--- config.mk ---
export PLATFORM = ihp-sg13g2
export DESIGN_NAME = relu_stream_unit
export DESIGN_NICKNAME = d
export VERILOG_FILES = /design/src/rtl/relu_stream_unit_pkg.sv /design/src/rtl/relu_lane_datapath.sv /design/src/rtl/relu_stream_unit.sv
export SDC_FILE = /design/constraint.sdc
export NUM_CORES = 1
export LEC_CHECK = 0
export BUFFER_PORTS_ARGS = -buffer_cell sg13g2_buf_2
export CELL_PAD_IN_SITES_DETAIL_PLACEMENT = 0
export CELL_PAD_IN_SITES_GLOBAL_PLACEMENT = 2
export CORE_MARGIN = 30
export CORE_UTILIZATION = 35
export CTS_CLUSTER_SIZE = 7
export DETAILED_ROUTE_END_ITERATION = 10
export PLACE_DENSITY = 0.83
export RECOVER_POWER = 50
export SYNTH_ARGS = -nofsm -noshare
export SYNTH_HDL_FRONTEND = slang
export SYNTH_SLANG_ARGS = --single-unit
--- constraint.sdc ---
create_clock -name clk -period 2.2 [get_ports clk]
set_clock_uncertainty 0.1 [all_clocks]
set_input_delay 0.11 -clock clk [delete_from_list [all_inputs] [get_ports clk]]
set_output_delay 0.11 -clock clk [all_outputs]
set_load 0.005 [all_outputs]
--- src/rtl/relu_stream_unit_pkg.sv ---
// Shared definitions for the relu_stream_unit activation stage.
// Mode encodings and the lane slicing helper used by the top and the lane datapath.
package relu_stream_unit_pkg;

    typedef enum logic [1:0] {
        MODE_RELU  = 2'd0,
        MODE_LEAKY = 2'd1,
        MODE_CLAMP = 2'd2,
        MODE_PASS  = 2'd3
    } mode_e;

    // LSB position of a lane inside a flat multi-lane bus.
    function automatic int unsigned lane_lsb(input int unsigned lane, input int unsigned width);
        return lane * width;
    endfunction

endpackage

--- src/rtl/relu_lane_datapath.sv ---
// One lane of the activation stage: the S1 activation function and the S2 signed saturation.
// Both paths are purely combinational; the top owns the pipeline registers between them.
module relu_lane_datapath
    import relu_stream_unit_pkg::*;
#(
    parameter int DATA_WIDTH   = 32,
    parameter int RESULT_WIDTH = 64,
    parameter int SHIFT_WIDTH  = 6
) (
    input  logic [RESULT_WIDTH-1:0] x_i,
    input  mode_e                   mode_i,
    input  logic [SHIFT_WIDTH-1:0]  shift_i,
    input  logic [DATA_WIDTH-1:0]   cap_i,
    output logic [RESULT_WIDTH-1:0] act_o,
    input  logic [RESULT_WIDTH-1:0] sat_i,
    output logic [DATA_WIDTH-1:0]   sat_o
);

    logic signed [RESULT_WIDTH-1:0] x;
    logic signed [RESULT_WIDTH-1:0] cap_ext;
    logic signed [RESULT_WIDTH-1:0] act;
    logic [RESULT_WIDTH-DATA_WIDTH:0] sat_hi;

    assign x       = $signed(x_i);
    assign cap_ext = $signed({{(RESULT_WIDTH-DATA_WIDTH){1'b0}}, cap_i});

    always_comb begin
        act = x;
        case (mode_i)
            MODE_RELU:  if (x < 0) act = '0;
            // Arithmetic shift saturates to -1 for large shifts on negative inputs.
            MODE_LEAKY: if (x < 0) act = x >>> shift_i;
            MODE_CLAMP: begin
                if (x < 0)            act = '0;
                else if (x > cap_ext) act = cap_ext;
            end
            default:    act = x;
        endcase
    end

    assign act_o = act;

    // In range exactly when every bit from the output sign bit upward matches.
    assign sat_hi = sat_i[RESULT_WIDTH-1:DATA_WIDTH-1];

    always_comb begin
        if ((&sat_hi) || !(|sat_hi))
            sat_o = sat_i[DATA_WIDTH-1:0];
        else if (sat_i[RESULT_WIDTH-1])
            sat_o = {1'b1, {(DATA_WIDTH-1){1'b0}}};
        else
            sat_o = {1'b0, {(DATA_WIDTH-1){1'b1}}};
    end

endmodule

--- src/rtl/relu_stream_unit.sv ---
// Multi-lane activation stage: S1 registers activated results, S2 registers saturated outputs.
// Valid/ready backpressure through both stages plus a wrapping per-group output index.
module relu_stream_unit
    import relu_stream_unit_pkg::*;
#(
    parameter int LANES        = 2,
    parameter int DATA_WIDTH   = 32,
    parameter int RESULT_WIDTH = 64,
    parameter int INDEX_WIDTH  = 34,
    parameter int CELL_AMOUNT  = 2,
    parameter int SHIFT_WIDTH  = 6
) (
    input  logic                          clk,
    input  logic                          reset_n,
    input  logic [LANES*RESULT_WIDTH-1:0] input_result,
    input  logic                          input_valid,
    output logic                          input_ready,
    input  logic [1:0]                    mode,
    input  logic [SHIFT_WIDTH-1:0]        shift,
    input  logic [DATA_WIDTH-1:0]         cap,
    output logic [LANES*DATA_WIDTH-1:0]   output_value,
    output logic [INDEX_WIDTH-1:0]        output_index,
    output logic                          output_enable,
    output logic                          output_last,
    input  logic                          output_ready
);

    localparam logic [INDEX_WIDTH-1:0] IDX_LAST = INDEX_WIDTH'(CELL_AMOUNT - 1);

    logic [LANES*RESULT_WIDTH-1:0] act_w;
    logic [LANES*DATA_WIDTH-1:0]   sat_w;
    logic [LANES*RESULT_WIDTH-1:0] s1_data_d, s1_data_q;
    logic [LANES*DATA_WIDTH-1:0]   s2_data_d, s2_data_q;
    logic                          s1_valid_d, s1_valid_q;
    logic                          s2_valid_d, s2_valid_q;
    logic [INDEX_WIDTH-1:0]        idx_d, idx_q;
    logic                          s1_load, s2_load, out_xfer;

    for (genvar g = 0; g < LANES; g++) begin : g_lane
        relu_lane_datapath #(
            .DATA_WIDTH  (DATA_WIDTH),
            .RESULT_WIDTH(RESULT_WIDTH),
            .SHIFT_WIDTH (SHIFT_WIDTH)
        ) u_lane (
            .x_i    (input_result[lane_lsb(g, RESULT_WIDTH) +: RESULT_WIDTH]),
            .mode_i (mode_e'(mode)),
            .shift_i(shift),
            .cap_i  (cap),
            .act_o  (act_w[lane_lsb(g, RESULT_WIDTH) +: RESULT_WIDTH]),
            .sat_i  (s1_data_q[lane_lsb(g, RESULT_WIDTH) +: RESULT_WIDTH]),
            .sat_o  (sat_w[lane_lsb(g, DATA_WIDTH) +: DATA_WIDTH])
        );
    end

    // Mode/shift/cap act at acceptance, so the beat carries its own configuration.
    always_comb begin
        s2_load    = !s2_valid_q || output_ready;
        s1_load    = !s1_valid_q || s2_load;
        out_xfer   = s2_valid_q && output_ready;
        s1_valid_d = s1_valid_q;
        s1_data_d  = s1_data_q;
        s2_valid_d = s2_valid_q;
        s2_data_d  = s2_data_q;
        idx_d      = idx_q;
        if (s1_load) begin
            s1_valid_d = input_valid;
            if (input_valid) s1_data_d = act_w;
        end
        if (s2_load) begin
            s2_valid_d = s1_valid_q;
            if (s1_valid_q) s2_data_d = sat_w;
        end
        if (out_xfer) idx_d = (idx_q == IDX_LAST) ? '0 : idx_q + 1'b1;
    end

    always_ff @(posedge clk or negedge reset_n) begin
        if (!reset_n) begin
            s1_valid_q <= 1'b0;
            s1_data_q  <= '0;
            s2_valid_q <= 1'b0;
            s2_data_q  <= '0;
            idx_q      <= '0;
        end else begin
            s1_valid_q <= s1_valid_d;
            s1_data_q  <= s1_data_d;
            s2_valid_q <= s2_valid_d;
            s2_data_q  <= s2_data_d;
            idx_q      <= idx_d;
        end
    end

    assign input_ready   = s1_load;
    assign output_enable = s2_valid_q;
    assign output_value  = s2_valid_q ? s2_data_q : '0;
    assign output_index  = idx_q;
    assign output_last   = s2_valid_q && (idx_q == IDX_LAST);

endmodule

==> results of run 1 <==
-- what timing repair did --
| action | 4_1_cts | 5_1_grt |
|---|---|---|
| setup buffers | 0 | 8 |
| gates resized for setup | 0 | 9 |
| hold endpoints to repair | 19 | 0 |
| hold buffers | 16 | 0 |
| setup endpoints to repair | 0 | 85 |
-- tightest hold or removal path: cells and delay by family --
kind / cells / cell delay [ns]
AO/OA/AOI/OAI: 2 / 0.15
buffers and inverters: 1 / 0.12
-- cells in the final DEF (no fill, tap or decap), types with 101 or more instances in the layout --
cell	n
a21oi_1	234
a22oi_1	125
buf_1	500
buf_2	305
dfrbpq_1	228
inv_1	101
mux2_1	298
mux4_1	136
nand2_1	260
nor2_1	114
o21ai_1	257
-- how the worst max path moves through the flow --
stage	start	end
global route	input_result[39]	s1_data_q[17]
global placement	cap[12]	s1_data_q[5]
CTS	input_result[114]	s1_data_q[64]
floorplan	output_index[0]	output_index[33]
detailed placement	cap[13]	s1_data_q[17]
finish	input_result[40]	s1_data_q[23]
-- cell families (layout without fill, tap and decap cells) --
kind of cell | after synthesis | after routing | share of synthesized area, %
muxes | 434 | 434 | 25.3
xor gates and xnor gates | 70 | 70 | 2.42
and+or+nand+nor | 886 | 886 | 18.6
AOI/OAI and AO/OA | 720 | 720 | 17.3
buffers and inverters | 528 | 1031 | 9.83
DFF | 228 | 228 | 26.6
-- power by group through the flow --
stage	Combinational (µW)	Sequential [µW]	Clock, µW
finish	3920	6680	4750
floorplan	2420	6600	0
global route	4210	6730	4930
CTS	3880	6680	4760
detailed placement	3840	6710	0
global placement	3790	6700	0
-- layout make-up --
class / instances / area [µm²]
Clock buffer: 49 / 2220
Sequential cell: 228 / 11200
Multi-Input combinational cell: 2110 / 26700
Clock inverter: 2 / 12.7
Fill cell: 7476 / 70400
Timing Repair Buffer: 879 / 7870
Inverter: 101 / 552
-- metal layers --
| layer | share of wire, % | GRT usage, % | vias up |
|---|---|---|---|
| Metal1 | - | - | 11500 |
| Metal3 | 43 | 16.9 | 1352 |
| Metal5 | 0.63 | 0.129 | - |
| Metal4 | 7.9 | 1.02 | 64 |
| Metal2 | 48 | 26.0 | 11900 |
-- registers in the layout, indices dropped and copies added, names as in the netlist --
name	flops
output_index	34
s2_data_q	64
s1_data_q	128
s1_valid_q	1
output_enable	1
-- cell usage after synthesis (6+ instances only) --
master / count
buf_1: 315
mux2_1: 298
nand2_1: 261
o21ai_1: 257
a21oi_1: 235
dfrbpq_1: 228
mux4_1: 136
a22oi_1: 125
nor2_1: 114
inv_1: 100
and2_1: 99
nand2b_1: 86
buf_2: 81
a221oi_1: 59
nor2b_1: 57
nor4_1: 56
or2_1: 52
a21o_1: 44
nand4_1: 42
xnor2_1: 40
nand3_1: 37
xor2_1: 30
nor3_1: 27
buf_4: 20
and3_1: 16
buf_8: 11
and4_1: 10
nand3b_1: 9
or4_1: 8
and3_2: 6
-- per-stage QoR --
stage          util [%]  hold WS, ns  instances
6_report           40.8       0.0386       3369
5_1_grt            40.8      0.00450       3369
4_1_cts            40.8     0.000196       3361
3_5_place_dp       38.7        0.177       3294
3_3_place_gp       38.7        0.174       3292
2_1_floorplan         -        0.107       2866
==> impl_metrics.json, run 1 <==
{
  "outcome": "finished clean",
  "drt-initial-drc-count": 2227,
  "finalInstanceArea_um2": 48500,
  "grt_pass1_wl_mm": 200,
  "arrival_ns": 2.23,
  "finalHoldViolCount": 0,
  "tightest_slew_ns": 0.489,
  "seqPwrFrac_pct": 43.5,
  "ios": 273,
  "clkPwrFrac_pct": 31.0,
  "cts_tree": "done",
  "swShare_pct": 25.8,
  "post_dp_cell_area_um2": 46000,
  "criticalPathCategory": "input port to flop",
  "start_kind": "input port",
  "die_area_um2": 165000,
  "drt-pass1-iter-count": 5,
  "ant_nets": 0,
  "cts.htree.levels": 3,
  "min_period_ns": 2.18,
  "internal_power_uw": 11400,
  "cpPeakStageDelay_ns": 0.36,
  "dieWidth_um": 406,
  "clk_path_buf_depth": 3,
  "nWellTaps": 0,
  "syn-cell-area_um2": 41900,
  "root_buffer": "buf_16",
  "overflow": 0,
  "p_per_area_nw_per_um2": 316,
  "areaGrowthSynthToFinish_pct": 15.7,
  "leakage_uw": 4.68,
  "hold_path.class": "input port to flop",
  "crit_family": "buffers and inverters",
  "core_area_um2": 119000,
  "power.switching_uw": 3960,
  "placementRows": 91,
  "gp_congestion": 0.583,
  "r2r_cells": 9,
  "wl_metal3_mm": 61.8,
  "fin_setup_tns_ns": 0,
  "hold_start": "cap[5]",
  "drv_fanout": 0,
  "rrSetupSlack_ns": 0.16,
  "combPwrFrac_pct": 25.5,
  "slowest_stage": "dlygate4sd3_1",
  "ys.flop_type": "dfrbpq_1",
  "reg2reg_to": "output_index[33]",
  "yosysTopAreaCell": "dfrbpq_1",
  "setup_ws_ns": 0.0194,
  "hpwl_mm": 120,
  "clk_pin_slew_ns": 0.02,
  "worstHoldEndpoint": "s1_data_q[69]",
  "antenna_found_initial": 0,
  "synth_top_cell_area_share_pct": 26.6,
  "clock_latency_ns": 0.29,
  "clkSinkCount": 228,
  "crit_buf_inv": 6,
  "ys_ff_latch": 228,
  "drive_gt1_share_pct": 12.8,
  "grt_max_degree": 9,
  "avgSynthCellArea_um2": 14.6,
  "totalWireLength_mm": 142,
  "post-route-period-util_pct": 99.1,
  "grt_usage_pct": 10.8,
  "r2r_start": "output_index[0]",
  "yosysWarnings": 1,
  "crit_fanout": 8,
  "netlist_instances": 2866,
  "drt-metal2-wl_mm": 68.3,
  "end_kind": "flop",
  "yosys-top-cells-area": "dfrbpq_1, mux2_1, mux4_1",
  "holdPathStages": 3,
  "ir_drop_mv": 6.23,
  "grt_pass1_vias": 24200,
  "slew_viol_final": 0,
  "ys_seq_area_share_pct": 26.6,
  "n_antenna_cell": 0,
  "final_nets": 3534,
  "maxSlewHeadroom_pct": 80.5,
  "cts_buffers": 42,
  "place_ws_ns": -0.0409,
  "metal4WireLength_mm": 11.3,
  "portBuffers": 272,
  "required_ns": 2.25,
  "ys_types": 34,
  "die_y_um": 406,
  "initial_core_util_pct": 35.3,
  "syn-num-nets": 3038,
  "vias_per_cell": 7.38,
  "route.detailed.drc": 0,
  "setup_viol": 0,
  "wire_per_inst_um": 42.3,
  "vias": 24900,
  "path_cells": "dlygate4sd3_1 > buf_2 > nor4_1 > nand4_1 > buf_2 > buf_1 > or4_1 > or4_1 > nand2_1 > a221oi_1 > buf_8 > buf_4 > mux2_1 > a21oi_1 > a21oi_1",
  "maxCapViolations": 0,
  "fmax_mhz": 459,
  "finalPower_uw": 15300,
  "path_depth": 15
}
No activity file was read; power rests on OpenSTA's default activity.
==> run 2, diff against run 1 <==
Settings changed: ABC_AREA from default to 1, PLACE_DENSITY 0.83 to 0.91.
==> run 2 against run 1 <==
Net effect:
- sequential power is essentially flat
- largest power group unchanged
- worst setup slack better by 0.0090 ns
- count of clock-buffer cells in the layout grew 1
- highest routed layer unchanged
==> impl_metrics.json, run 2 <==
{
  "outcome": "finished clean",
  "start_kind": "input port",
  "tightest_slew_ns": 0.526,
  "grt_use_metal4_pct": 0.659,
  "rsz0062_at_grt": "no",
  "rrSetupSlack_ns": 0.21,
  "synth.top_cells.by_count": "nand2_1, o21ai_1, inv_1, nand3_1, a21oi_1",
  "path_depth": 13,
  "core_area_um2": 113000,
  "ys_ff_latch": 228,
  "vias": 28300,
  "r2r_cells": 16,
  "initial_core_util_pct": 35.1,
  "setup_viol": 0,
  "end_kind": "flop",
  "n_antenna_cell": 0,
  "crit_start": "input_result[51]",
  "hold_path.class": "input port to flop",
  "slew_viol_final": 0,
  "swShare_pct": 27.1,
  "mostFrequentLayoutCells": "nand2_1, buf_1, o21ai_1",
  "crit_family": "buffers and inverters",
  "vias_per_cell": 6.47,
  "antenna_found_initial": 0,
  "leakage_uw": 4.22,
  "totalWireLength_mm": 146,
  "min_period_ns": 2.17,
  "die_area_um2": 158000,
  "clock_latency_ns": 0.29,
  "drt-initial-drc-count": 2404,
  "layout_commonest_cell": "nand2_1",
  "route.detailed.drc": 0,
  "combPwrFrac_pct": 24.9,
  "criticalPathCategory": "input port to flop",
  "ant_nets": 0,
  "maxCapViolations": 0,
  "syn-num-nets": 3865,
  "grtUsagemetal3_pct": 19.0,
  "place_ws_ns": 0.0498,
  "root_buffer": "buf_16",
  "holdWs_ns": 0.0627,
  "largest_reg_flops": 128,
  "required_ns": 2.26,
  "clkSinkCount": 228,
  "arrival_ns": 2.23,
  "post-route-period-util_pct": 98.7,
  "grtUsagemetal2_pct": 27.2,
  "crit_fanout": 8,
  "cpPeakStageDelay_ns": 0.38,
  "nFillCells": 7622,
  "yosysWarnings": 1,
  "grt_usage_pct": 11.5,
  "syn-cell-area_um2": 39800,
  "wl_metal3_mm": 66.7,
  "ys.flop_type": "dfrbpq_1",
  "nWellTaps": 0,
  "fmax_mhz": 460,
  "portBuffers": 272,
  "drt-metal2-wl_mm": 67.2,
  "crit_buf_inv": 5,
  "setup_ws_ns": 0.0284,
  "crit_path_end": "s1_data_q[3]",
  "p_per_area_nw_per_um2": 315,
  "yosysMostFrequentCell": "nand2_1",
  "areaGrowthSynthToFinish_pct": 21.2,
  "ys_types": 30,
  "hpwl_mm": 126,
  "metal4WireLength_mm": 11.3,
  "internal_power_uw": 11100,
  "ys_seq_area_share_pct": 28.1,
  "dieWidth_um": 397,
  "grt_pass1_wl_mm": 206,
  "reg2reg_to": "output_index[31]",
  "overflow": 0,
  "grt_max_degree": 9,
  "path_cells": "dlygate4sd3_1 > buf_2 > nor4_1 > nand4_1 > nor2_1 > buf_2 > and3_1 > a21oi_1 > buf_1 > buf_1 > nand3_1 > nand3_1 > a21oi_1",
  "numPlacedInstances": 4267,
  "grt_pass1_vias": 26900,
  "cts_buffers": 42,
  "slowest_stage": "dlygate4sd3_1",
  "drt-pass1-iter-count": 6,
  "netlist_instances": 3693,
  "die_y_um": 397,
  "placementRows": 89,
  "drv_fanout": 0,
  "final_nets": 4546,
  "ios": 273,
  "ir_drop_mv": 15.5,
  "largest-register": "s1_data_q",
  "r2r_start": "output_index[1]",
  "finalNonFillerCells": 4380,
  "busiest_layer": "Metal2",
  "seqPwrFrac_pct": 44.0,
  "clk_path_buf_depth": 3,
  "synth_top_cell_area_share_pct": 28.1,
  "fin_setup_tns_ns": 0,
  "maxSlewHeadroom_pct": 79.0,
  "yosysTopAreaCell": "dfrbpq_1",
  "cts_tree": "done",
  "holdPathStages": 3,
  "cts.htree.levels": 3,
  "finalHoldViolCount": 0,
  "power.switching_uw": 4110,
  "gp_congestion": 0.591,
  "wire_per_inst_um": 33.3,
  "clk_pin_slew_ns": 0.02,
  "avgSynthCellArea_um2": 10.8,
  "yosys-top-cells-area": "dfrbpq_1, nand2_1, o21ai_1",
  "clkPwrFrac_pct": 31.1,
  "drive_gt1_share_pct": 9.91
}
[run 2: logic make-up after synthesis]
group | after synthesis | share of synthesized area, %
flops | 228 | 28.1
xor+xnor | 33 | 1.20
compound gates | 961 | 22.6
mux | 38 | 1.73
buf+inv | 722 | 11.8
simple gates | 1711 | 34.6
[run 2: per-layer routing]
layer   up-vias  share of wire, %
Metal5        -              0.25
Metal4       36               7.8
Metal3     1350                46
Metal2    13200                46
Metal1    13700                 -
[run 2: worst min path at each step]
stage                 endpoint              from  slack (ns)
2_1_floorplan    output_enable           reset_n        0.11
3_3_place_gp     s2_data_q[31]     s2_data_q[31]        0.18
3_5_place_dp   output_index[3]   output_index[3]        0.18
4_1_cts          s1_data_q[67]  input_result[67]       0.006
5_1_grt          s1_data_q[60]  input_result[60]       0.003
6_report         s1_data_q[60]  input_result[60]        0.06
[run 2: cell type report]
class,instances,area (µm²),area share [%]
Multi-Input combinational cell,2743,23900,49.6
Sequential cell,228,11200,23.2
Timing Repair Buffer,986,8840,18.3
Clock buffer,50,2250,4.66
Inverter,373,2030,4.21
[run 2: power by group through the flow]
stage	logic [µW]	clock network, µW	registers, µW
after global placement	3640	0	6700
final	3780	4720	6680
after detailed placement	3650	0	6720
after global routing	4170	4870	6750
after floorplan	2030	0	6610
after CTS	3740	4710	6690
[run 2: through the flow]
step / power, µW / utilization [%] / cell area [µm²]
after floorplan: 8640 / - / 39800
after global placement: 10300 / 39.8 / 45000
after detailed placement: 10400 / 39.8 / 45000
after CTS: 15100 / 42.6 / 48200
after global routing: 15800 / 42.6 / 48200
final: 15200 / 42.6 / 48200
[run 2: worst register-to-register path, stage delays in order, from the launching register on]
cell	delay, ns
dfrbpq_1	0.21
nand2_1	0.08
nor2_2	0.08
nand2_1	0.11
nor2_2	0.11
nand2b_2	0.09
nor2_2	0.09
nand3_1	0.18
nor2_2	0.11
nand2_2	0.08
nor3_2	0.10
nand4_1	0.11
buf_2	0.12
nor2_2	0.07
nand2_2	0.07
nor2_2	0.06
xnor2_1	0.09
[run 2: what timing repair did]
action / CTS / global route
setup buffers: 0 / 2
hold buffers: 58 / 3
setup endpoints to repair: 0 / 41
gates resized for setup: 0 / 6
endpoints found under the hold margin: 64 / 3
==> run 3, diff against run 2 <==
Settings changed: CORE_UTILIZATION 35 to 36, PLACE_DENSITY 0.91 to 0.93.
==> run 3 against run 2 <==
Net effect:
- the run now ends with setup timing unresolved
- sequential power is essentially flat
- first-iteration DRC count decreased by 0.17%
- critical path depth up 1
- worst setup slack lost 0.065 ns
- cell area is 1.8% lower
- sequential share of layout area increased by 0.43 points
- via count decreased by 0.94%
- final cell count fell by 2.2%
- largest cell class unchanged
- largest power group unchanged
- highest routed layer unchanged
==> impl_metrics.json, run 3 (synthesized netlist as in run 2, its figures left out) <==
{
  "tightest_slew_ns": 0.473,
  "end_kind": "flop",
  "p_per_area_nw_per_um2": 318,
  "drt-metal2-wl_mm": 65.4,
  "drt-pass1-iter-count": 5,
  "slew_viol_final": 0,
  "cts_tree": "done",
  "outcome": "finished, violations left",
  "grt_pass1_vias": 26400,
  "criticalPathCategory": "input port to flop",
  "maxSlewHeadroom_pct": 81.1,
  "gp_congestion": 0.654,
  "clk_pin_slew_ns": 0.02,
  "finalHoldViolCount": 0,
  "min_period_ns": 2.24,
  "initial_core_util_pct": 36.4,
  "hpwl_mm": 125,
  "drv_fanout": 0,
  "crit_family": "buffers and inverters",
  "n_antenna_cell": 0,
  "vias": 28100,
  "arrival_ns": 2.29,
  "topRoutingLayerUsed": "Metal5",
  "cts.htree.levels": 3,
  "antenna_found_initial": 0,
  "violations": "setup timing",
  "placementRows": 87,
  "mostFrequentLayoutCells": "nand2_1, buf_1, o21ai_1",
  "root_buffer": "buf_16",
  "portBuffers": 272,
  "hold_path.class": "input port to flop",
  "ios": 273,
  "clock_latency_ns": 0.29,
  "start_kind": "input port",
  "grt_usage_pct": 11.8,
  "drt-initial-drc-count": 2400,
  "metal4WireLength_mm": 12.3,
  "dieWidth_um": 392,
  "final_nets": 4450,
  "clkSinkCount": 228,
  "crit_fanout": 8,
  "setup_viol": 1,
  "totalWireLength_mm": 145,
  "finalPower_uw": 15100,
  "rrSetupSlack_ns": 0.20,
  "slowest_stage": "dlygate4sd3_1",
  "die_area_um2": 154000,
  "finalInstanceArea_um2": 47400,
  "route.detailed.drc": 0,
  "clk_path_buf_depth": 3,
  "path_cells": "dlygate4sd3_1 > buf_2 > nor4_1 > nand4_1 > nor3_1 > buf_4 > nand3b_1 > a21oi_1 > nand2_1 > buf_1 > buf_1 > nand3_1 > nand3_1 > a21oi_1",
  "ant_nets": 0,
  "post_dp_cell_area_um2": 44200,
  "leakage_uw": 4.04,
  "ir_drop_mv": 11.0,
  "nWellTaps": 0,
  "overflow": 0,
  "grt_max_degree": 9,
  "setup_ws_ns": -0.0365,
  "drive_gt1_share_pct": 8.99,
  "largest_reg_flops": 128,
  "maxCapViolations": 0,
  "required_ns": 2.25,
  "post-route-period-util_pct": 102,
  "vias_per_cell": 6.55,
  "wl_metal3_mm": 66.9,
  "wire_per_inst_um": 33.9,
  "fmax_mhz": 447,
  "core_area_um2": 109000,
  "die_y_um": 392,
  "layout_commonest_cell": "nand2_1",
  "largest-register": "s1_data_q",
  "crit_buf_inv": 5,
  "cts_buffers": 42,
  "cpPeakStageDelay_ns": 0.36,
  "grt_pass1_wl_mm": 204,
  "holdWs_ns": 0.0299,
  "areaGrowthSynthToFinish_pct": 19.0
}
run 3: path summary, 6_finish.rpt:
path / depth (start not counted) / endpoint / start
worst max-delay path: 14 / s1_data_q[69] / input_result[108]
min in group asynchronous: 2 / s2_data_q[15] / reset_n
max in group asynchronous: 5 / s1_data_q[56] / reset_n
worst min register to register: 2 / s2_data_q[20] / s2_data_q[20]
worst max register to register: 16 / output_index[31] / output_enable
worst min-delay path: 3 / s1_data_q[36] / input_result[36]
run 3: through the flow:
| stage | cells | TNS, ns | setup WS, ns | utilization [%] |
|---|---|---|---|---|
| floorplan | 3693 | 0 | 0.398 | - |
| detailed placement | 4176 | -1.46 | -0.129 | 40.5 |
| finish | 4284 | -0.0365 | -0.0365 | 43.4 |
| CTS | 4269 | 0 | 0.00402 | 43.2 |
| global placement | 4174 | -1.77 | -0.121 | 40.5 |
| global route | 4284 | -0.00429 | -0.00429 | 43.4 |
run 3: cell type report:
class                   count  area (µm²)
clock buffers              50        2250
fillers                  7279       61900
inverters                 373        2030
multi-input cells        2743       23900
flip-flops and latches    228       11200
repair buffers            890        7980
run 3: worst register-to-register path, stage delays in order (launching register included):
cell	delay (ns)
dfrbpq_1	0.20
nand2_2	0.08
nor2_2	0.12
nand2_2	0.08
nor2_2	0.10
nand2b_2	0.09
nor2_2	0.09
nand3_1	0.17
nor2_2	0.13
nand2_2	0.08
nor3_2	0.10
nand4_1	0.13
buf_4	0.12
nor2_2	0.08
nand2_2	0.07
nor2_2	0.06
xnor2_1	0.08
run 3: power by group:
part	internal, µW	switching [µW]	total (µW)
logic	1340	2340	3680
clock network	3260	1430	4690
registers	6390	292	6680
total	11000	4050	15100
run 3: per-layer routing:
| layer | track usage (%) | vias up |
|---|---|---|
| Metal1 | - | 13600 |
| Metal2 | 27.4 | 13100 |
| Metal3 | 19.5 | 1364 |
| Metal4 | 1.04 | 42 |
| Metal5 | 0.0331 | - |
run 3: what timing repair did:
action | CTS | global route
hold buffers | 43 | 14
hold endpoints to repair | 46 | 14
endpoints found under the setup margin | 0 | 39
setup buffers | 0 | 1
gates resized for setup | 0 | 5
